Note: the PDK is modified. The flow below ran on IHP SG13G2 with a modified .lib file, in which the cells' delays, pin capacitances and power were randomly rescaled. The results are therefore not those of the original IHP SG13G2. The other PDK files (.lef, .gds, wire RC) are unchanged.

## src/rtl/axis_to_axi4_wr_burst_split.sv

```systemverilog
// Command-driven AXI-Stream to AXI4 write bridge. It splits each command into INCR bursts
// that are bounded by MAX_BURST and by 4 KB pages, and it limits the number of bursts in flight.
module axis_to_axi4_wr_burst_split #(
    parameter int DSIZE           = 64,
    parameter int ASIZE           = 32,
    parameter int IDSIZE          = 4,
    parameter int LSIZE           = 8,
    parameter int MAX_BURST       = 256,
    parameter int MAX_OUTSTANDING = 4
) (
    input  logic                 axi_aclk,
    input  logic                 axi_aresetn,
    input  logic                 cmd_valid,
    output logic                 cmd_ready,
    input  logic [ASIZE-1:0]     cmd_addr,
    input  logic [31:0]          cmd_beats,
    input  logic                 axis_tvalid,
    output logic                 axis_tready,
    input  logic [DSIZE-1:0]     axis_tdata,
    input  logic [DSIZE/8-1:0]   axis_tkeep,
    input  logic                 axis_tlast,
    output logic [IDSIZE-1:0]    axi_awid,
    output logic [ASIZE-1:0]     axi_awaddr,
    output logic [LSIZE-1:0]     axi_awlen,
    output logic [2:0]           axi_awsize,
    output logic [1:0]           axi_awburst,
    output logic                 axi_awvalid,
    input  logic                 axi_awready,
    output logic [DSIZE-1:0]     axi_wdata,
    output logic [DSIZE/8-1:0]   axi_wstrb,
    output logic                 axi_wlast,
    output logic                 axi_wvalid,
    input  logic                 axi_wready,
    input  logic [IDSIZE-1:0]    axi_bid,
    input  logic [1:0]           axi_bresp,
    input  logic                 axi_bvalid,
    output logic                 axi_bready,
    output logic                 done,
    output logic                 err_resp,
    output logic                 err_len
);
    localparam int BYTES  = DSIZE / 8;
    localparam int BSHIFT = $clog2(BYTES);
    localparam int OW     = $clog2(MAX_OUTSTANDING + 1);
    localparam int BLW    = LSIZE + 1;

    typedef enum logic [2:0] {S_IDLE, S_CALC, S_AW, S_W, S_DRAIN} state_t;

    state_t            state_q, state_d;
    logic [ASIZE-1:0]  addr_q, addr_d;
    logic [31:0]       remaining_q, remaining_d;
    logic [BLW-1:0]    blen_q, blen_d;
    logic [LSIZE-1:0]  beat_q, beat_d;
    logic [OW-1:0]     outstanding_q, outstanding_d;
    logic [IDSIZE-1:0] awid_q, awid_d;
    logic [ASIZE-1:0]  awaddr_q, awaddr_d;
    logic [LSIZE-1:0]  awlen_q, awlen_d;
    logic              awvalid_q, awvalid_d;
    logic              cmd_ready_q, cmd_ready_d;
    logic              bready_q;
    logic              done_q, done_d;
    logic              err_resp_q, err_resp_d;
    logic              err_len_q, err_len_d;

    logic              in_w, aw_hs, w_hs, b_hs, wlast_c, final_beat;
    logic [12:0]       to4k;
    logic [31:0]       blen_calc;
    logic              unused_bid;

    assign unused_bid = ^axi_bid;

    assign in_w       = (state_q == S_W);
    assign aw_hs      = awvalid_q & axi_awready;
    assign w_hs       = axi_wvalid & axi_wready;
    assign b_hs       = axi_bvalid & bready_q;
    assign wlast_c    = in_w && ({1'b0, beat_q} == (blen_q - BLW'(1)));
    assign final_beat = wlast_c && (remaining_q == 32'(blen_q));

    // Beats left in the current 4 KB page; only the page offset matters.
    assign to4k = (13'd4096 - {1'b0, addr_q[11:0]}) >> BSHIFT;

    always_comb begin
        blen_calc = remaining_q;
        if (blen_calc > 32'(MAX_BURST)) blen_calc = 32'(MAX_BURST);
        if (blen_calc > 32'(to4k))      blen_calc = 32'(to4k);
    end

    always_comb begin
        state_d       = state_q;
        addr_d        = addr_q;
        remaining_d   = remaining_q;
        blen_d        = blen_q;
        beat_d        = beat_q;
        awid_d        = awid_q;
        awaddr_d      = awaddr_q;
        awlen_d       = awlen_q;
        awvalid_d     = awvalid_q;
        done_d        = 1'b0;
        err_resp_d    = err_resp_q;
        err_len_d     = err_len_q;
        outstanding_d = outstanding_q;

        case ({aw_hs, b_hs})
            2'b10:   outstanding_d = outstanding_q + OW'(1);
            2'b01:   outstanding_d = outstanding_q - OW'(1);
            default: outstanding_d = outstanding_q;
        endcase

        case (state_q)
            S_IDLE: begin
                if (cmd_valid && cmd_ready_q) begin
                    addr_d      = cmd_addr;
                    remaining_d = cmd_beats;
                    err_resp_d  = 1'b0;
                    err_len_d   = 1'b0;
                    state_d     = (cmd_beats == 32'd0) ? S_DRAIN : S_CALC;
                end
            end
            S_CALC: begin
                if (outstanding_q != OW'(MAX_OUTSTANDING)) begin
                    awaddr_d  = addr_q;
                    awlen_d   = LSIZE'(blen_calc - 32'd1);
                    blen_d    = BLW'(blen_calc);
                    awvalid_d = 1'b1;
                    state_d   = S_AW;
                end
            end
            S_AW: begin
                if (aw_hs) begin
                    awvalid_d = 1'b0;
                    awid_d    = awid_q + IDSIZE'(1);
                    beat_d    = '0;
                    state_d   = S_W;
                end
            end
            S_W: begin
                if (w_hs) begin
                    // tlast must coincide exactly with the command's final beat.
                    if (axis_tlast != final_beat) err_len_d = 1'b1;
                    if (wlast_c) begin
                        addr_d      = addr_q + (ASIZE'(blen_q) << BSHIFT);
                        remaining_d = remaining_q - 32'(blen_q);
                        beat_d      = '0;
                        state_d     = final_beat ? S_DRAIN : S_CALC;
                    end else begin
                        beat_d = beat_q + LSIZE'(1);
                    end
                end
            end
            S_DRAIN: begin
                if (outstanding_d == '0) begin
                    done_d  = 1'b1;
                    state_d = S_IDLE;
                end
            end
            default: state_d = S_IDLE;
        endcase

        if (b_hs && (axi_bresp != 2'b00)) err_resp_d = 1'b1;
        cmd_ready_d = (state_d == S_IDLE);
    end

    always_ff @(posedge axi_aclk or negedge axi_aresetn) begin
        if (!axi_aresetn) begin
            state_q       <= S_IDLE;
            addr_q        <= '0;
            remaining_q   <= '0;
            blen_q        <= '0;
            beat_q        <= '0;
            outstanding_q <= '0;
            awid_q        <= '0;
            awaddr_q      <= '0;
            awlen_q       <= '0;
            awvalid_q     <= 1'b0;
            cmd_ready_q   <= 1'b0;
            bready_q      <= 1'b0;
            done_q        <= 1'b0;
            err_resp_q    <= 1'b0;
            err_len_q     <= 1'b0;
        end else begin
            state_q       <= state_d;
            addr_q        <= addr_d;
            remaining_q   <= remaining_d;
            blen_q        <= blen_d;
            beat_q        <= beat_d;
            outstanding_q <= outstanding_d;
            awid_q        <= awid_d;
            awaddr_q      <= awaddr_d;
            awlen_q       <= awlen_d;
            awvalid_q     <= awvalid_d;
            cmd_ready_q   <= cmd_ready_d;
            bready_q      <= 1'b1;
            done_q        <= done_d;
            err_resp_q    <= err_resp_d;
            err_len_q     <= err_len_d;
        end
    end

    assign cmd_ready   = cmd_ready_q;
    assign axi_awid    = awid_q;
    assign axi_awaddr  = awaddr_q;
    assign axi_awlen   = awlen_q;
    assign axi_awsize  = 3'(BSHIFT);
    assign axi_awburst = 2'b01;
    assign axi_awvalid = awvalid_q;
    assign axi_bready  = bready_q;
    assign done        = done_q;
    assign err_resp    = err_resp_q;
    assign err_len     = err_len_q;

    // The W channel is a direct pass-through of the stream while a burst is open.
    assign axi_wvalid  = in_w & axis_tvalid;
    assign axis_tready = in_w & axi_wready;
    assign axi_wdata   = in_w ? axis_tdata : '0;
    assign axi_wstrb   = in_w ? axis_tkeep : '0;
    assign axi_wlast   = wlast_c;

endmodule

```

## config.mk

```make
export PLATFORM = ihp-sg13g2
export DESIGN_NAME = axis_to_axi4_wr_burst_split
export DESIGN_NICKNAME = d
export VERILOG_FILES = /design/src/rtl/axis_to_axi4_wr_burst_split.sv
export SDC_FILE = /design/constraint.sdc
export NUM_CORES = 1
export LEC_CHECK = 0
export ABC_AREA = 1
export BUFFER_PORTS_ARGS = -buffer_cell sg13g2_buf_2
export CORE_ASPECT_RATIO = 0.8
export CORE_MARGIN = 25
export CORE_UTILIZATION = 30
export CTS_BUF_LIST = sg13g2_buf_4
export DETAILED_ROUTE_END_ITERATION = 8
export LIB_FILES = /design/modified/sg13g2_stdcell_typ_1p20V_25C.lib
export SYNTH_ARGS = -nofsm -noshare
export SYNTH_HDL_FRONTEND = slang
export SYNTH_SLANG_ARGS = --single-unit
```

## constraint.sdc

```tcl
create_clock -name axi_aclk -period 2.4 [get_ports axi_aclk]
set_input_delay 0 -clock axi_aclk [delete_from_list [all_inputs] [get_ports axi_aclk]]
set_output_delay 0 -clock axi_aclk [all_outputs]
set_load 0.05 [all_outputs]
```

## ihp-sg13g2_excerpts/config.mk

```make
# Some lines of ihp-sg13g2/config.mk
# The design's config.mk overrides what is set with ?=.
export DONT_USE_CELLS += \
sg13g2_lgcp_1 \
sg13g2_sighold \
sg13g2_slgcp_1 \
sg13g2_dfrbp_2
export IO_PLACER_V ?= Metal2
export IO_PLACER_H ?= Metal3
export CORE_MARGIN ?= 17.5
export PLACE_DENSITY ?= 0.65
export MIN_ROUTING_LAYER    ?= Metal2
export MAX_ROUTING_LAYER    ?= Metal5
```

## ihp-sg13g2_excerpts/tech.lef

```lef
# Some lines of ihp-sg13g2/lef/sg13g2_tech.lef
LAYER Metal2
  TYPE ROUTING ;
  DIRECTION VERTICAL ;
  PITCH 0.48 ;
  WIDTH 0.20 ;
END Metal2
LAYER Metal3
  TYPE ROUTING ;
  DIRECTION HORIZONTAL ;
  PITCH 0.42 ;
  WIDTH 0.20 ;
END Metal3
LAYER Metal4
  TYPE ROUTING ;
  DIRECTION VERTICAL ;
  PITCH 0.48 ;
  WIDTH 0.20 ;
END Metal4
LAYER Metal5
  TYPE ROUTING ;
  DIRECTION HORIZONTAL ;
  PITCH 0.42 ;
  WIDTH 0.20 ;
END Metal5
# Some lines of ihp-sg13g2/lef/sg13g2_stdcell.lef
SITE CoreSite
  CLASS CORE ;
  SIZE 0.48 BY 3.78 ;
END CoreSite
```

## ihp-sg13g2_excerpts/setRC.tcl

```tcl
# Some lines of ihp-sg13g2/setRC.tcl
# Resistance in kohm and capacitance in pF, per um of wire. Final timing uses extracted values instead.
set_layer_rc -layer Metal2 -resistance 2.53519E-03 -capacitance 1.69121E-04
set_layer_rc -layer Metal3 -resistance 1.54329E-03 -capacitance 1.82832E-04
set_layer_rc -layer Metal4 -resistance 6.31424E-04 -capacitance 1.66454E-04
set_layer_rc -layer Metal5 -resistance 6.84051E-04 -capacitance 8.57431E-05
set_wire_rc -signal -resistance 2.07259E-03 -capacitance 1.73072E-04
set_wire_rc -clock -resistance 2.48603E-03 -capacitance 1.44812E-04
```

## ihp-sg13g2_excerpts/modified/cells.lib

```liberty
/* modified .lib (not the original values) */
/* An excerpt, not the whole library; the values are the modified ones that the flow read. It holds,
   for a selection of cell families, the type with the most total area after synthesis of run 1.
   Some cells of the worst setup path after layout of run 1 are included. Some of that path's arcs
   have their delay table, with only the index points near the path's slews and loads. Further
   tables are examples, with their first few index points only. Everything else is left out. */
/* /design/modified/sg13g2_stdcell_typ_1p20V_25C.lib (modified) */
library (sg13g2_stdcell_typ_1p20V_25C) {
  delay_model : table_lookup;
  capacitive_load_unit (1,pf);
  leakage_power_unit : "1pW";
  time_unit : "1ns";
  voltage_unit : "1V";
  nom_voltage : 1.2;
  power_lut_template (POWER_7x7ds1) {
    variable_1 : input_transition_time;
    variable_2 : total_output_net_capacitance;
  }
  lu_table_template (TIMING_DELAY_7x7ds1) {
    variable_1 : input_net_transition;
    variable_2 : total_output_net_capacitance;
  }
  power_lut_template (passive_POWER_7x1ds1) {
    variable_1 : input_transition_time;
  }
  cell (sg13g2_a21oi_1) {
    area : 9.072;
    cell_leakage_power : 83.5682;
    pin (Y) {
      direction : "output";
      function : "!((A1*A2)+B1)";
    }
    pin (A1) {
      direction : "input";
      capacitance : 0.00328517;
      rise_capacitance : 0.00325465;
      fall_capacitance : 0.00331569;
    }
    pin (A2) {
      direction : "input";
      capacitance : 0.00332394;
      rise_capacitance : 0.00337444;
      fall_capacitance : 0.00327344;
    }
    pin (B1) {
      direction : "input";
      capacitance : 0.00313734;
      rise_capacitance : 0.00321419;
      fall_capacitance : 0.00306049;
    }
  }
  cell (sg13g2_a21oi_2) {
    area : 14.5152;
    pin (Y) {
      direction : "output";
      function : "!((A1*A2)+B1)";
      timing () {
        related_pin : "A2";
        timing_sense : negative_unate;
        timing_type : combinational;
        cell_fall (TIMING_DELAY_7x7ds1) {
          index_1 ("0.0966, 0.174, 0.3294");
          index_2 ("0.001, 0.0468");
          values ( \
            "0.10099, 0.257709", \
            "0.127356, 0.305143", \
            "0.163596, 0.383479" \
          );
        }
      }
    }
    pin (A1) {
      direction : "input";
      capacitance : 0.00633621;
      rise_capacitance : 0.00627634;
      fall_capacitance : 0.00639608;
    }
    pin (A2) {
      direction : "input";
      capacitance : 0.00662751;
      rise_capacitance : 0.00672678;
      fall_capacitance : 0.00652823;
    }
    pin (B1) {
      direction : "input";
      capacitance : 0.00614772;
      rise_capacitance : 0.006302;
      fall_capacitance : 0.00599343;
    }
  }
  cell (sg13g2_and2_1) {
    area : 9.072;
    cell_leakage_power : 161.004;
    pin (X) {
      direction : "output";
      function : "(A*B)";
      timing () {
        related_pin : "A";
        timing_sense : positive_unate;
        timing_type : combinational;
        cell_rise (TIMING_DELAY_7x7ds1) {
          index_1 ("0.0186, 0.0966");
          index_2 ("0.001, 0.0234, 0.039");
          values ( \
            "0.0822089, 0.167502, 0.221693", \
            "0.122124, 0.208624, 0.262721" \
          );
        }
      }
    }
    pin (A) {
      direction : "input";
      capacitance : 0.00239001;
      rise_capacitance : 0.00239171;
      fall_capacitance : 0.0023883;
    }
    pin (B) {
      direction : "input";
      capacitance : 0.00238395;
      rise_capacitance : 0.00243413;
      fall_capacitance : 0.00233378;
    }
  }
  cell (sg13g2_buf_1) {
    area : 7.2576;
    cell_leakage_power : 115.833;
    pin (X) {
      direction : "output";
      function : "A";
      timing () {
        related_pin : "A";
        timing_sense : positive_unate;
        timing_type : combinational;
        cell_fall (TIMING_DELAY_7x7ds1) {
          index_1 ("0.0966, 0.174");
          index_2 ("0.001, 0.0234");
          values ( \
            "0.121383, 0.201833", \
            "0.149698, 0.232119" \
          );
        }
      }
    }
    pin (A) {
      direction : "input";
      capacitance : 0.00242183;
      rise_capacitance : 0.00245322;
      fall_capacitance : 0.00239043;
    }
  }
  cell (sg13g2_dfrbpq_1) {
    area : 48.9888;
    cell_leakage_power : 735.143;
    pin (Q) {
      direction : "output";
      function : "IQ";
      timing () {
        related_pin : "CLK";
        timing_sense : non_unate;
        timing_type : rising_edge;
        cell_fall (TIMING_DELAY_7x7ds1) {
          index_1 ("0.0186, 0.0966");
          index_2 ("0.001, 0.0234, 0.039");
          values ( \
            "0.171256, 0.232121, 0.270541", \
            "0.213002, 0.274007, 0.312579" \
          );
        }
      }
    }
    pin (CLK) {
      direction : "input";
      capacitance : 0.00274198;
      rise_capacitance : 0.00293966;
      fall_capacitance : 0.00251136;
      internal_power () {
        rise_power (passive_POWER_7x1ds1) {
          index_1 ("0.0186, 0.0966");
          values ( \
            "0.0101631, 0.00980766" \
          );
        }
      }
    }
    pin (D) {
      direction : "input";
      capacitance : 0.00140542;
      rise_capacitance : 0.00139543;
      fall_capacitance : 0.00141542;
    }
    pin (RESET_B) {
      direction : "input";
      capacitance : 0.00503579;
      rise_capacitance : 0.00504562;
      fall_capacitance : 0.0050276;
    }
    ff (IQ,IQN) {
      clear : "RESET_B'";
      clocked_on : "CLK";
      next_state : "D";
    }
  }
  cell (sg13g2_inv_1) {
    area : 5.4432;
    cell_leakage_power : 49.1425;
    pin (Y) {
      direction : "output";
      function : "!(A)";
    }
    pin (A) {
      direction : "input";
      capacitance : 0.00240866;
      rise_capacitance : 0.00245213;
      fall_capacitance : 0.0023652;
    }
  }
  cell (sg13g2_inv_2) {
    area : 7.2576;
    pin (Y) {
      direction : "output";
      function : "!(A)";
      timing () {
        related_pin : "A";
        timing_sense : negative_unate;
        timing_type : combinational;
        cell_rise (TIMING_DELAY_7x7ds1) {
          index_1 ("0.0186, 0.0966");
          index_2 ("0.001, 0.0468");
          values ( \
            "0.0184183, 0.0868312", \
            "0.0346734, 0.130517" \
          );
        }
      }
    }
    pin (A) {
      direction : "input";
      capacitance : 0.0047669;
      rise_capacitance : 0.00485218;
      fall_capacitance : 0.00468161;
    }
  }
  cell (sg13g2_mux2_1) {
    area : 18.144;
    cell_leakage_power : 209.388;
    pin (X) {
      direction : "output";
      function : "(!S*A0)+(S*A1)";
      timing () {
        related_pin : "A0";
        timing_sense : positive_unate;
        timing_type : combinational;
        cell_rise (TIMING_DELAY_7x7ds1) {
          index_1 ("0.0186, 0.0966, 0.174");
          index_2 ("0.001, 0.0234, 0.039");
          values ( \
            "0.141528, 0.268037, 0.347556", \
            "0.205147, 0.332252, 0.411944", \
            "0.248439, 0.377144, 0.457093" \
          );
        }
      }
    }
    pin (A0) {
      direction : "input";
      capacitance : 0.00236347;
      rise_capacitance : 0.00239956;
      fall_capacitance : 0.00232737;
    }
    pin (A1) {
      direction : "input";
      capacitance : 0.00245192;
      rise_capacitance : 0.00248787;
      fall_capacitance : 0.00241597;
    }
    pin (S) {
      direction : "input";
      capacitance : 0.00429276;
      rise_capacitance : 0.0043321;
      fall_capacitance : 0.00425343;
    }
  }
  cell (sg13g2_nand2_1) {
    area : 7.2576;
    cell_leakage_power : 64.184;
    pin (Y) {
      direction : "output";
      function : "!(A*B)";
      internal_power () {
        related_pin : "B";
        rise_power (POWER_7x7ds1) {
          index_1 ("0.0186, 0.0966");
          index_2 ("0.001, 0.0234, 0.039");
          values ( \
            "0.00122762, 0.00132047, 0.00130493", \
            "0.00113161, 0.0012348, 0.00123807" \
          );
        }
      }
    }
    pin (A) {
      direction : "input";
      capacitance : 0.00346312;
      rise_capacitance : 0.00351317;
      fall_capacitance : 0.00341306;
    }
    pin (B) {
      direction : "input";
      capacitance : 0.00357374;
      rise_capacitance : 0.00371524;
      fall_capacitance : 0.00343224;
    }
  }
  cell (sg13g2_nand3_1) {
    area : 9.072;
    pin (Y) {
      direction : "output";
      function : "!(A*B*C)";
      timing () {
        related_pin : "A";
        timing_sense : negative_unate;
        timing_type : combinational;
        cell_fall (TIMING_DELAY_7x7ds1) {
          index_1 ("0.0186, 0.0966");
          index_2 ("0.001, 0.0234, 0.039");
          values ( \
            "0.0417331, 0.171231, 0.259641", \
            "0.0659496, 0.206227, 0.29514" \
          );
        }
      }
    }
    pin (A) {
      direction : "input";
      capacitance : 0.00345572;
      rise_capacitance : 0.00349889;
      fall_capacitance : 0.00341256;
    }
    pin (B) {
      direction : "input";
      capacitance : 0.00361139;
      rise_capacitance : 0.00373789;
      fall_capacitance : 0.00348488;
    }
    pin (C) {
      direction : "input";
      capacitance : 0.003575;
      rise_capacitance : 0.0037203;
      fall_capacitance : 0.00342971;
    }
  }
  cell (sg13g2_nor2b_1) {
    area : 9.072;
    cell_leakage_power : 160.217;
    pin (Y) {
      direction : "output";
      function : "!(A+!B_N)";
    }
    pin (A) {
      direction : "input";
      capacitance : 0.00271884;
      rise_capacitance : 0.00278756;
      fall_capacitance : 0.00265011;
    }
    pin (B_N) {
      direction : "input";
      capacitance : 0.00210731;
      rise_capacitance : 0.0021354;
      fall_capacitance : 0.00207924;
    }
  }
  cell (sg13g2_nor3_2) {
    area : 16.3296;
    pin (Y) {
      direction : "output";
      function : "!(A+B+C)";
      timing () {
        related_pin : "A";
        timing_sense : negative_unate;
        timing_type : combinational;
        cell_rise (TIMING_DELAY_7x7ds1) {
          index_1 ("0.0186, 0.0966");
          index_2 ("0.001, 0.0468");
          values ( \
            "0.0809917, 0.318435", \
            "0.110073, 0.35017" \
          );
        }
      }
    }
    pin (A) {
      direction : "input";
      capacitance : 0.00535651;
      rise_capacitance : 0.00529534;
      fall_capacitance : 0.00541769;
    }
    pin (B) {
      direction : "input";
      capacitance : 0.00534917;
      rise_capacitance : 0.00534764;
      fall_capacitance : 0.0053507;
    }
    pin (C) {
      direction : "input";
      capacitance : 0.00518182;
      rise_capacitance : 0.00534113;
      fall_capacitance : 0.0050225;
    }
  }
  cell (sg13g2_o21ai_1) {
    area : 9.072;
    cell_leakage_power : 177.296;
    pin (Y) {
      direction : "output";
      function : "!((A1+A2)*B1)";
      timing () {
        related_pin : "A1";
        timing_sense : negative_unate;
        timing_type : combinational;
        cell_rise (TIMING_DELAY_7x7ds1) {
          index_1 ("0.0966, 0.174, 0.3294");
          index_2 ("0.001, 0.0234, 0.039");
          values ( \
            "0.0905809, 0.24323, 0.345488", \
            "0.10819, 0.269577, 0.372209", \
            "0.133171, 0.317795, 0.424736" \
          );
        }
      }
      internal_power () {
        related_pin : "B1";
        rise_power (POWER_7x7ds1) {
          index_1 ("0.0186, 0.0966");
          index_2 ("0.001, 0.0234, 0.039");
          values ( \
            "0.00124282, 0.0016197, 0.00161411", \
            "0.00113027, 0.00144649, 0.00147509" \
          );
        }
      }
    }
    pin (A1) {
      direction : "input";
      capacitance : 0.0043493;
      rise_capacitance : 0.00446879;
      fall_capacitance : 0.00422981;
    }
    pin (A2) {
      direction : "input";
      capacitance : 0.00430937;
      rise_capacitance : 0.00455053;
      fall_capacitance : 0.00406822;
    }
    pin (B1) {
      direction : "input";
      capacitance : 0.00414042;
      rise_capacitance : 0.00425651;
      fall_capacitance : 0.00402434;
    }
  }
  cell (sg13g2_tiehi) {
    area : 7.2576;
    cell_leakage_power : 59.8081;
    pin (L_HI) {
      direction : "output";
      function : "1";
    }
  }
  cell (sg13g2_xnor2_1) {
    area : 14.5152;
    cell_leakage_power : 130.494;
    pin (Y) {
      direction : "output";
      function : "!(A^B)";
      timing () {
        related_pin : "A";
        timing_sense : non_unate;
        timing_type : combinational;
        cell_rise (TIMING_DELAY_7x7ds1) {
          index_1 ("0.0186, 0.0966, 0.174");
          index_2 ("0.001, 0.0234");
          values ( \
            "0.0674512, 0.231155", \
            "0.101603, 0.271043", \
            "0.122819, 0.305495" \
          );
        }
      }
    }
    pin (A) {
      direction : "input";
      capacitance : 0.00618397;
      rise_capacitance : 0.00622048;
      fall_capacitance : 0.00614746;
    }
    pin (B) {
      direction : "input";
      capacitance : 0.00559714;
      rise_capacitance : 0.00562057;
      fall_capacitance : 0.00557371;
    }
  }
}
```

Results with the modified .lib:
Cells and area after synthesis of run 1, for the excerpt's cell types
{"lib_cell": "dfrbpq_1", "n": 137, "area_um2": 6711.5}
{"lib_cell": "nand2_1", "n": 279, "area_um2": 2024.9}
{"lib_cell": "o21ai_1", "n": 144, "area_um2": 1306.4}
{"lib_cell": "inv_1", "n": 179, "area_um2": 974.3}
{"lib_cell": "nand3_1", "n": 93, "area_um2": 843.7}
{"lib_cell": "nor2b_1", "n": 85, "area_um2": 771.1}
{"lib_cell": "xnor2_1", "n": 28, "area_um2": 406.4}
{"lib_cell": "a21oi_1", "n": 37, "area_um2": 335.7}
{"lib_cell": "buf_1", "n": 44, "area_um2": 319.3}
{"lib_cell": "and2_1", "n": 4, "area_um2": 36.3}
{"lib_cell": "inv_2", "n": 5, "area_um2": 36.3}
{"lib_cell": "mux2_1", "n": 2, "area_um2": 36.3}
{"lib_cell": "nor3_2", "n": 2, "area_um2": 32.7}
{"lib_cell": "a21oi_2", "n": 1, "area_um2": 14.5}
{"lib_cell": "tiehi", "n": 1, "area_um2": 7.3}
{"lib_cell": "other types (19)", "n": 220, "area_um2": 2167.8}
{"lib_cell": "all cells", "n": 1261, "area_um2": 16024.4}

Slew, load and delay along the final worst setup path of run 1
Extracted parasitics: loads include the wires, and delays are computed at the effective capacitance, not at the whole load.
{"block": "layout_path_start", "path_kind": "register to register", "launch_clock_arrival_ns": 0.5892}
{"lib_cell": "dfrbpq_1", "arc": "CLK->Q", "edges": "rise->fall", "wire_delay_in_ns": 0.0000, "in_slew_ns": 0.0526, "output_load_pF": 0.0073, "arc_delay_ns": 0.2064, "t_out_ns": 0.7956}
{"lib_cell": "inv_2", "arc": "A->Y", "edges": "fall->rise", "wire_delay_in_ns": 0.0001, "in_slew_ns": 0.0348, "output_load_pF": 0.0094, "arc_delay_ns": 0.0353, "t_out_ns": 0.8310}
{"lib_cell": "nand3_1", "arc": "C->Y", "edges": "rise->fall", "wire_delay_in_ns": 0.0001, "in_slew_ns": 0.0292, "output_load_pF": 0.0171, "arc_delay_ns": 0.1504, "t_out_ns": 0.9814}
{"lib_cell": "nand2b_2", "arc": "A_N->Y", "edges": "fall->fall", "wire_delay_in_ns": 0.0005, "in_slew_ns": 0.1514, "output_load_pF": 0.0105, "arc_delay_ns": 0.1546, "t_out_ns": 1.1365}
{"lib_cell": "nor3_2", "arc": "A->Y", "edges": "fall->rise", "wire_delay_in_ns": 0.0001, "in_slew_ns": 0.0448, "output_load_pF": 0.0176, "arc_delay_ns": 0.1768, "t_out_ns": 1.3134}
{"lib_cell": "nand3_1", "arc": "C->Y", "edges": "rise->fall", "wire_delay_in_ns": 0.0004, "in_slew_ns": 0.1683, "output_load_pF": 0.0093, "arc_delay_ns": 0.1466, "t_out_ns": 1.4603}
{"lib_cell": "nor2_2", "arc": "A->Y", "edges": "fall->rise", "wire_delay_in_ns": 0.0001, "in_slew_ns": 0.1015, "output_load_pF": 0.0108, "arc_delay_ns": 0.1116, "t_out_ns": 1.5720}
{"lib_cell": "nand3_1", "arc": "A->Y", "edges": "rise->fall", "wire_delay_in_ns": 0.0000, "in_slew_ns": 0.0828, "output_load_pF": 0.0235, "arc_delay_ns": 0.2002, "t_out_ns": 1.7723}
{"lib_cell": "o21ai_1", "arc": "A1->Y", "edges": "fall->rise", "wire_delay_in_ns": 0.0002, "in_slew_ns": 0.2019, "output_load_pF": 0.0073, "arc_delay_ns": 0.1595, "t_out_ns": 1.9320}
{"lib_cell": "a21oi_2", "arc": "A2->Y", "edges": "rise->fall", "wire_delay_in_ns": 0.0000, "in_slew_ns": 0.1142, "output_load_pF": 0.0071, "arc_delay_ns": 0.1286, "t_out_ns": 2.0607}
{"lib_cell": "nand2_2", "arc": "A->Y", "edges": "fall->rise", "wire_delay_in_ns": 0.0000, "in_slew_ns": 0.0729, "output_load_pF": 0.0160, "arc_delay_ns": 0.0574, "t_out_ns": 2.1181}
{"lib_cell": "nand2_2", "arc": "A->Y", "edges": "rise->fall", "wire_delay_in_ns": 0.0001, "in_slew_ns": 0.0476, "output_load_pF": 0.0391, "arc_delay_ns": 0.1189, "t_out_ns": 2.2372}
{"lib_cell": "buf_1", "arc": "A->X", "edges": "fall->fall", "wire_delay_in_ns": 0.0004, "in_slew_ns": 0.1246, "output_load_pF": 0.0070, "arc_delay_ns": 0.1533, "t_out_ns": 2.3909}
{"lib_cell": "o21ai_1", "arc": "A2->Y", "edges": "fall->rise", "wire_delay_in_ns": 0.0001, "in_slew_ns": 0.0480, "output_load_pF": 0.0260, "arc_delay_ns": 0.2350, "t_out_ns": 2.6259}
{"lib_cell": "nand3_1", "arc": "B->Y", "edges": "rise->fall", "wire_delay_in_ns": 0.0004, "in_slew_ns": 0.2661, "output_load_pF": 0.0137, "arc_delay_ns": 0.1996, "t_out_ns": 2.8259}
{"lib_cell": "nand2_1", "arc": "B->Y", "edges": "fall->rise", "wire_delay_in_ns": 0.0001, "in_slew_ns": 0.1519, "output_load_pF": 0.0039, "arc_delay_ns": 0.0708, "t_out_ns": 2.8968}
{"lib_cell": "nand2_1", "arc": "A->Y", "edges": "rise->fall", "wire_delay_in_ns": 0.0000, "in_slew_ns": 0.0509, "output_load_pF": 0.0048, "arc_delay_ns": 0.0542, "t_out_ns": 2.9510}
{"lib_cell": "nand2_1", "arc": "A->Y", "edges": "fall->rise", "wire_delay_in_ns": 0.0000, "in_slew_ns": 0.0417, "output_load_pF": 0.0051, "arc_delay_ns": 0.0396, "t_out_ns": 2.9907}
{"lib_cell": "nand2_1", "arc": "A->Y", "edges": "rise->fall", "wire_delay_in_ns": 0.0001, "in_slew_ns": 0.0552, "output_load_pF": 0.0017, "arc_delay_ns": 0.0419, "t_out_ns": 3.0326}
{"block": "layout_path_end", "t_arrival_ns": 3.0326, "required_time_ns": 2.8679, "setup_slack_ns": -0.1647}

Results with the modified .lib:
==> impl_metrics.toml, run 1 <==
[synth]
yosys_warnings = 1
synth_top_area_cell = "dfrbpq_1"
synth_top_area_share_pct = 41.9
yosysUniqueCellTypes = 34
synthCells = 1261
ys_ff_latch = 137
syn_area_um2 = 16000
postSynthAreaPerCell_um2 = 12.7
yosys-top-cells-area = "dfrbpq_1 (42%), nand2_1 (13%), o21ai_1 (8.2%), inv_1 (6.1%), nand3_1 (5.3%)"
seq_area_frac_synth_pct = 41.9

[grt]
antenna_found_initial = 0
grt_pass1_wl_um = 70300
gr-usage-all-layers_pct = 7.71
globalRouteOverflowTotal = 0
grt_pass1_vias = 10200
grt_start_max_net_pins = 17

[critical_path]
cp_cell_sequence = "inv_2 > nand3_1 > nand2b_2 > nor3_2 > nand3_1 > nor2_2 > nand3_1 > o21ai_1 > a21oi_2 > nand2_2 > nand2_2 > buf_1 > o21ai_1 > nand3_1 > nand2_1 > nand2_1 > nand2_1 > nand2_1"
worstPathMaxFanout = 7
cp_slowest_cell = "o21ai_1"
arrival_ns = 3.03
max_stage_delay_ns = 0.23
cp-start-kind = "flip-flop"
worst_ep_required_time_ns = 2.87
criticalPathCategory = "reg2reg"
endpoint_kind = "flip-flop"

[timing]
finalCriticalPeriod_ns = 2.56
rsz0062_at_grt = "yes"
worst_slack_ns = -0.165
setup_viol = 25
drv_slew = 0
post-route-period-util_pct = 107
worstMarginPinSlew_ns = 0.410
hold_ws_ns = 0.0337
tns_ns = -1.17
fmax_mhz = 390
hold_viol_final = 0
fin_worst_skew_ns = 0.0197
drv_fanout = 1
timing.slew.headroom_pct = 83.6

[place]
gp_congestion = 0.647
pre_cts_slack_ns = -0.224
dpl.hpwl_um = 38400
port-buffer-count = 270

[clock_tree]
clk_pin_slew_ns = 0.06
cts.path.max_buffers = 3
tritoncts = "done"
clock-root-buffer = "buf_4"
cts_htree_levels = 5
cts.sinks = 137
cts_buffers = 49
insertion_delay_ns = 0.61

[detailed_routing]
vias_per_cell = 5.37
drt-pass1-iter-count = 4
routedWlPerCell_um = 26.2
finalWirelength_um = 48600
ant_nets = 0
vias = 9970
drt_iter0_drc = 432
drc = 0

[finish]
area_growth_pct = 42.5
nets = 1999
diodes = 0
final_common_cell = "buf_2"
drive_gt1_share_pct = 25.6
final_cell_mix = "buf_2 (281), nand2_1 (266), buf_1 (189), inv_1 (178), o21ai_1 (144)"

[outcome]
status = "finished with violations"
violations = "fanout limit, setup timing"

[floorplanning]
taps = 0
design.die.area_um2 = 79200
dieHeight_um = 257
ios = 280
core_area_um2 = 52600
fp-row-count = 54
die_x_um = 308
initial_utilization_pct = 30.5

[power]
leakagePower_nw = 2080
ir_drop_uv = 12900
pwr_density_cell_nw_per_um2 = 464

[hold_path]
hp-class = "in2reg"

[run]
maxCapViolCount = 0
cell usage after synthesis (all sizes together):
library cell / n
a221oi: 1
nand2b: 34
xor2: 4
mux2: 2
nor4: 11
inv: 185
tiehi: 1
nand4: 16
tielo: 1
a22oi: 10
nor2b: 87
nor2: 68
a21o: 18
nor3: 19
dfrbpq: 137
nand3: 93
and2: 4
nand2: 293
a21oi: 38
buf: 61
nand3b: 6
o21ai: 144
xnor2: 28
routing by layer:
layer   global-route usage (%)  wire length (um)
Metal3                    13.9             23900
Metal4                   0.375              1500
Metal5                       0                 7
Metal2                    16.8             23200
path summary, 6_finish.rpt:
check,slack (ns),start,cells after the start,endpoint
setup / recovery,-0.16,addr_q[0],18,axi_awlen[6]
hold / removal,0.03,cmd_valid,6,err_len
setup reg to reg,-0.16,addr_q[0],18,axi_awlen[6]
hold reg to reg,0.32,axi_awlen[6],2,axi_awlen[6]
max in group asynchronous,1.20,axi_aresetn,5,addr_q[28]
min in group asynchronous,0.29,axi_aresetn,2,axi_awaddr[0]
cell type report:
cell class / instances / area, um^2
Fill cell: 3309 / 29800
Multi-Input combinational cell: 876 / 8000
Sequential cell: 137 / 6720
Timing Repair Buffer: 594 / 6250
Inverter: 185 / 1070
Clock buffer: 49 / 711
Clock inverter: 9 / 49.0
Tie cell: 6 / 43.5
state kept, by name, indices dropped and copies added (netlist names), 3 cells and up:
name	cells
addr_q	32
beat_q	8
state_q	3
remaining_q	32
axi_awaddr	32
axi_awid	4
outstanding_q	3
blen_q	9
axi_awlen	8
per-stage QoR:
step	utilization [%]	instances	power, mW	instance area (um^2)
CTS	41.7	1822	10.3	21900
detailed placement	37.4	1679	8.87	19700
floorplan	-	1265	7.40	16100
global route	43.4	1856	11.3	22800
finish	43.4	1856	10.6	22800
global placement	37.4	1679	8.80	19700
power by group:
group          internal (mW)  switching (mW)  total [mW]
clock                  0.696           0.650        1.35
combinational           1.52            3.14        4.66
sequential              4.08           0.512        4.59
what timing repair did:
item / in CTS / in global routing
resized for setup: 35 / 118
hold buffers: 78 / 0
setup endpoints to repair: 145 / 118
endpoints found under the hold margin: 85 / 0
setup buffers: 9 / 38
pin swaps: 3 / 41
logic make-up after synthesis:
logic type	Yosys count	share of synthesized area, %
compound gates	211	12.5
xor+xnor	32	2.90
buf+inv	246	9.69
flops	137	41.9
mux	2	0.226
other cells	2	0.0906
simple gates	631	32.7
critical path, delay by kind of cell, from the launching register on:
family,cells,cell delay [ns]
buffers and inverters,2,0.19
AOI/OAI and AO/OA,3,0.52
and+or+nand+nor,13,1.52
DFF,1,0.21
Power figures use the tool's default switching activity.
==> run 2, diff against run 1 <==
BUFFER_PORTS_ARGS = -buffer_cell sg13g2_buf_1   (was -buffer_cell sg13g2_buf_2)
Results with the modified .lib:
==> run 2 against run 1 <==
The run still ends with fanout limit, setup timing unresolved; largest power group unchanged; critical path type unchanged; utilization grew 0.63 points; clock-buffer cell count is the same; highest routed layer unchanged; first-iteration DRC count increased by 15%; combinational power barely moved; worst setup slack worse by 0.055 ns; clock skew is 0.0076 ns higher; wire length up 1.3%; hold slack gained 0.18 ns.
==> impl_metrics.toml, run 2 (synthesis results as in run 1) <==
[clock_tree]
cts.path.max_buffers = 3
tritoncts = "done"
cts.sinks = 137
clock-root-buffer = "buf_4"
cts_buffers = 49
clk_pin_slew_ns = 0.05
cts_htree_levels = 5
insertion_delay_ns = 0.62

[run]
maxCapViolCount = 0

[place]
dpl.hpwl_um = 38900
port-buffer-count = 270
pre_cts_slack_ns = -0.176
gp_congestion = 0.652
dpl.cell_count = 1693
dpl-instance-area_um2 = 19900

[grt]
grt_start_max_net_pins = 17
grt_pass1_vias = 10200
gr-usage-all-layers_pct = 7.78
grt_pass1_wl_um = 70900
antenna_found_initial = 0
globalRouteOverflowTotal = 0

[floorplanning]
die_x_um = 308
taps = 0
initial_utilization_pct = 30.5
design.die.area_um2 = 79200
ios = 280
core_area_um2 = 52600
fp-row-count = 54
dieHeight_um = 257

[finish]
fin_area_um2 = 23200
area_growth_pct = 44.6
diodes = 0
nets = 2005
drive_gt1_share_pct = 14.9
final_common_cell = "buf_1"
final_cells = 1862
final_cell_mix = "buf_1 (403), nand2_1 (260), inv_1 (175), o21ai_1 (144), dfrbpq_1 (132)"

[critical_path]
cp_slowest_cell = "dfrbpq_1"
worstPathMaxFanout = 8
cp-start-kind = "flip-flop"
worst_ep_required_time_ns = 2.85
r2r_slack_ns = -0.22
arrival_ns = 3.07
max_stage_delay_ns = 0.20
criticalPathCategory = "reg2reg"
endpoint_kind = "flip-flop"
cp_cell_sequence = "inv_2 > nand3_1 > nand2b_2 > nor3_2 > nand3_1 > nor2_2 > nand3_1 > o21ai_1 > a21oi_2 > nand2_2 > nand2_2 > inv_2 > nand2_2 > nand2_2 > nand3_1 > nor2_2 > nand3_1 > nand2_1 > nand2_2 > o21ai_1"

[detailed_routing]
ant_nets = 0
vias = 10200
routedWlPerCell_um = 26.4
drc = 0
drt_iter0_drc = 498
vias_per_cell = 5.47
finalWirelength_um = 49200
drt-pass1-iter-count = 4

[timing]
post-route-period-util_pct = 109
setup_viol = 42
worstMarginPinSlew_ns = 0.422
drv_fanout = 1
timing.slew.headroom_pct = 83.2
worst_slack_ns = -0.220
rsz0062_at_grt = "yes"
tns_ns = -1.98
fmax_mhz = 382
hold_viol_final = 0
finalCriticalPeriod_ns = 2.62
drv_slew = 0
fin_worst_skew_ns = 0.0274

[outcome]
violations = "fanout limit, setup timing"
status = "finished with violations"

[power]
finalPower_mw = 10.6
pwr_density_cell_nw_per_um2 = 458
ir_drop_uv = 7320
leakagePower_nw = 2080

[hold_path]
hp-class = "in2reg"
## run 2: changes by cell type in the layout (fill, tap and decap cells not counted), moves of 3 or more
cell,change
buf_2,-231
buf_1,+214
buf_16,+7
a21oi_1,-5
buf_4,-16
nand2_1,-6
inv_1,-3
a21oi_2,+5
nand2_2,+6
buf_8,+31
inv_2,+3
## run 2: routing by layer
metal / up-vias / share of wire, % / GRT usage (%) / wire length, um
Metal5: - / 0.020 / 0 / 10
Metal4: 3 / 3.8 / 0.369 / 1880
Metal3: 279 / 49 / 14.0 / 24000
Metal2: 4581 / 47 / 17.0 / 23400
Metal1: 5313 / - / - / -
## run 2: final timing paths
path                                from         endpoint  depth (start not counted)
setup / recovery               addr_q[2]     axi_awlen[5]                         20
min in group asynchronous    axi_aresetn       axi_bready                          2
hold reg to reg            axi_awaddr[9]    axi_awaddr[9]                          2
hold / removal              cmd_addr[17]       addr_q[17]                          4
max in group asynchronous    axi_aresetn  remaining_q[13]                          5
setup reg to reg               addr_q[2]     axi_awlen[5]                         20
## run 2: cell type report
cell class | count | area [um^2]
Clock buffer | 49 | 711
Inverter | 185 | 1070
Timing Repair Buffer | 600 | 6540
Tie cell | 6 | 43.5
Clock inverter | 9 | 49.0
Sequential cell | 137 | 6720
Multi-Input combinational cell | 876 | 8030
Fill cell | 3237 | 29400
## run 2: worst max-delay path: cells and delay by family, from the launching register on
kind	cells	cell delay, ns
and+or+nand+nor	15	1.86
AOI/OAI and AO/OA	3	0.32
DFF	1	0.20
buffers and inverters	2	0.10
## run 2: report_power, final
group / switching [mW] / total [mW] / internal (mW)
Clock: 0.654 / 1.35 / 0.696
Combinational: 3.19 / 4.69 / 1.50
Sequential: 0.492 / 4.57 / 4.08
## run 2: metrics by stage
| stage | util, % | hold slack (ns) |
|---|---|---|
| 2_1_floorplan | - | 0.103 |
| 3_5_place_dp | 37.9 | 0.208 |
| 4_1_cts | 42.1 | 0.171 |
| 5_1_grt | 44.0 | 0.159 |
| 3_3_place_gp | 37.9 | 0.209 |
| 6_report | 44.0 | 0.215 |
## run 2: what timing repair did
item / 4_1_cts / 5_1_grt
hold endpoints to repair: 85 / 0
cloned: 0 / 0
setup buffers: 12 / 32
hold buffers: 79 / 0
pin swaps: 10 / 42
gates resized for setup: 34 / 133
endpoints found under the setup margin: 109 / 128
==> run 3, diff against run 2 <==
CORE_MARGIN = 20   (was 25)
CORE_UTILIZATION = 50   (was 30)
PLACE_DENSITY = 0.8   (was not set)
Results with the modified .lib:
==> run 3 against run 2 <==
The flow still finishes with violations (fanout limit, setup timing); clock skew is 0.0021 ns lower; clock power hardly changed; fmax is 0.47% higher; power is 1.6% higher; register-to-register slack hardly changed; sequential power is 1% higher; critical endpoint is now axi_awlen[7]; clock-buffer cell count stayed put; die area is 39% lower; critical path depth is 1 lower; combinational power is 3% higher; global-route usage is 4.9 points higher; largest cell class unchanged; highest routed layer unchanged.
==> impl_metrics.toml, run 3 (synthesis results as in run 1) <==
[outcome]
status = "finished with violations"
violations = "fanout limit, setup timing"

[timing]
post-route-period-util_pct = 109
drv_fanout = 1
finalCriticalPeriod_ns = 2.61
rsz0062_at_grt = "yes"
setup_viol = 36
fmax_mhz = 384
hold_viol_final = 0
timing.slew.headroom_pct = 77.0
worst_slack_ns = -0.208
fin_worst_skew_ns = 0.0253
hold_ws_ns = 0.115
worstMarginPinSlew_ns = 0.576
drv_slew = 0

[clock_tree]
clock-root-buffer = "buf_4"
cts_htree_levels = 5
cts_buffers = 49
cts.sinks = 137
tritoncts = "done"
clk_pin_slew_ns = 0.06
cts.path.max_buffers = 3
insertion_delay_ns = 0.62

[place]
gp_congestion = 0.675
pre_cts_slack_ns = -0.476
dpl.hpwl_um = 35700
port-buffer-count = 270

[power]
leakagePower_nw = 719
pwr_density_cell_nw_per_um2 = 454
ir_drop_uv = 8380

[floorplanning]
fp-row-count = 41
taps = 0
dieHeight_um = 200
ios = 280
initial_utilization_pct = 51.8
design.die.area_um2 = 48100
die_x_um = 240
core_area_um2 = 30900

[critical_path]
reg2reg_from = "addr_q[1]"
reg2reg_depth = 19
r2r_slack_ns = -0.21
worst_ep_required_time_ns = 2.88
cp-endpoint = "axi_awlen[7]"
arrival_ns = 3.09
cp-start-kind = "flip-flop"
timing.rr.end = "axi_awlen[7]"
cp-startpoint = "addr_q[1]"
worstPathMaxFanout = 6
endpoint_kind = "flip-flop"
criticalPathCategory = "reg2reg"

[grt]
globalRouteOverflowTotal = 0
grt_pass1_wl_um = 70600
grt_pass1_vias = 10100
grt_start_max_net_pins = 17
antenna_found_initial = 0
gr-usage-all-layers_pct = 12.7

[finish]
final_common_cell = "buf_1"
fin_util_pct = 76.7
diodes = 0
drive_gt1_share_pct = 16.2
final_cell_mix = "buf_1 (382), nand2_1 (258), inv_1 (178), o21ai_1 (144), dfrbpq_1 (130)"
num-fill-cells = 1282
area_growth_pct = 48.1
nets = 1999

[hold_path]
hp-class = "in2async"

[detailed_routing]
vias_per_cell = 5.77
ant_nets = 0
finalWirelength_um = 49700
drt-pass1-iter-count = 5
routedWlPerCell_um = 26.8
drc = 0
drt_iter0_drc = 952
vias = 10700

[run]
maxCapViolCount = 0
[run 3: cell count changes in the layout (fill, tap and decap cells not counted), moves of 3 or more]
cell     previous run  this run
nor2b_2             8        16
buf_1             403       382
buf_2              50        31
inv_1             175       178
nor2b_1            79        71
buf_8              53        78
buf_4              51        55
buf_16             13        17
[run 3: layout make-up]
type | instances | area (um^2) | area share (%)
clock buffers | 49 | 711 | 3.00
flip-flops and latches | 137 | 6720 | 28.3
multi-input cells | 876 | 8070 | 34.0
inverters | 185 | 1080 | 4.56
repair buffers | 594 | 7060 | 29.7
clock inverters | 9 | 49.0 | 0.206
tie cells | 6 | 43.5 | 0.183
[run 3: timing repair]
item	CTS	global route
pin swaps	10	43
setup buffers	33	31
hold buffers	80	0
hold endpoints to repair	79	0
setup endpoints to repair	104	135
gates resized for setup	43	138
[run 3: through the flow]
step	area (um^2)	std cells	total power, mW	TNS [ns]
finish	23700	1856	10.8	-2.72
detailed placement	20100	1662	8.80	-5.38
floorplan	16100	1265	7.40	0
global placement	20100	1660	8.64	-0.00269
CTS	22600	1830	10.3	-1.01
global route	23700	1856	11.4	-16.18
[run 3: power by group]
group          total (mW)  switching [mW]  internal, mW
clock                1.36           0.659         0.696
sequential           4.62           0.537          4.08
combinational        4.81            3.28          1.53
[run 3: worst max-delay path, stage by stage, from the launching register on]
cell and delay (ns):
dfrbpq_1 0.21, inv_2 0.04, nand3_1 0.12, nand2b_2 0.14
nor3_2 0.20, nand3_1 0.17, nor2_2 0.12, nand3_1 0.20
o21ai_1 0.16, a21oi_2 0.13, nand2_2 0.07, nand2_2 0.11
buf_2 0.17, nand2_2 0.04, o21ai_1 0.08, nor2_2 0.16
nand3_1 0.15, nor2_1 0.11, nand2_1 0.06, nand3_1 0.04
[run 3: routing by layer]
layer / track usage, % / wire length [um] / share of wire [%]
Metal5: 0 / 69 / 0.14
Metal4: 0.692 / 3750 / 7.6
Metal3: 20.9 / 22300 / 45
Metal2: 30.2 / 23500 / 47
[run 3: worst min-delay path by stage]
| stage | startpoint | end | slack [ns] | cells past startpoint |
|---|---|---|---|---|
| finish | axi_aresetn | err_resp | 0.11 | 2 |
| global placement | cmd_addr[1] | addr_q[1] | 0.21 | 3 |
| detailed placement | cmd_addr[1] | addr_q[1] | 0.20 | 3 |
| global route | axi_aresetn | err_resp | 0.1 | 2 |
| floorplan | cmd_addr[0] | addr_q[0] | 0.10 | 2 |
| CTS | axi_aresetn | axi_bready | 0.11 | 2 |
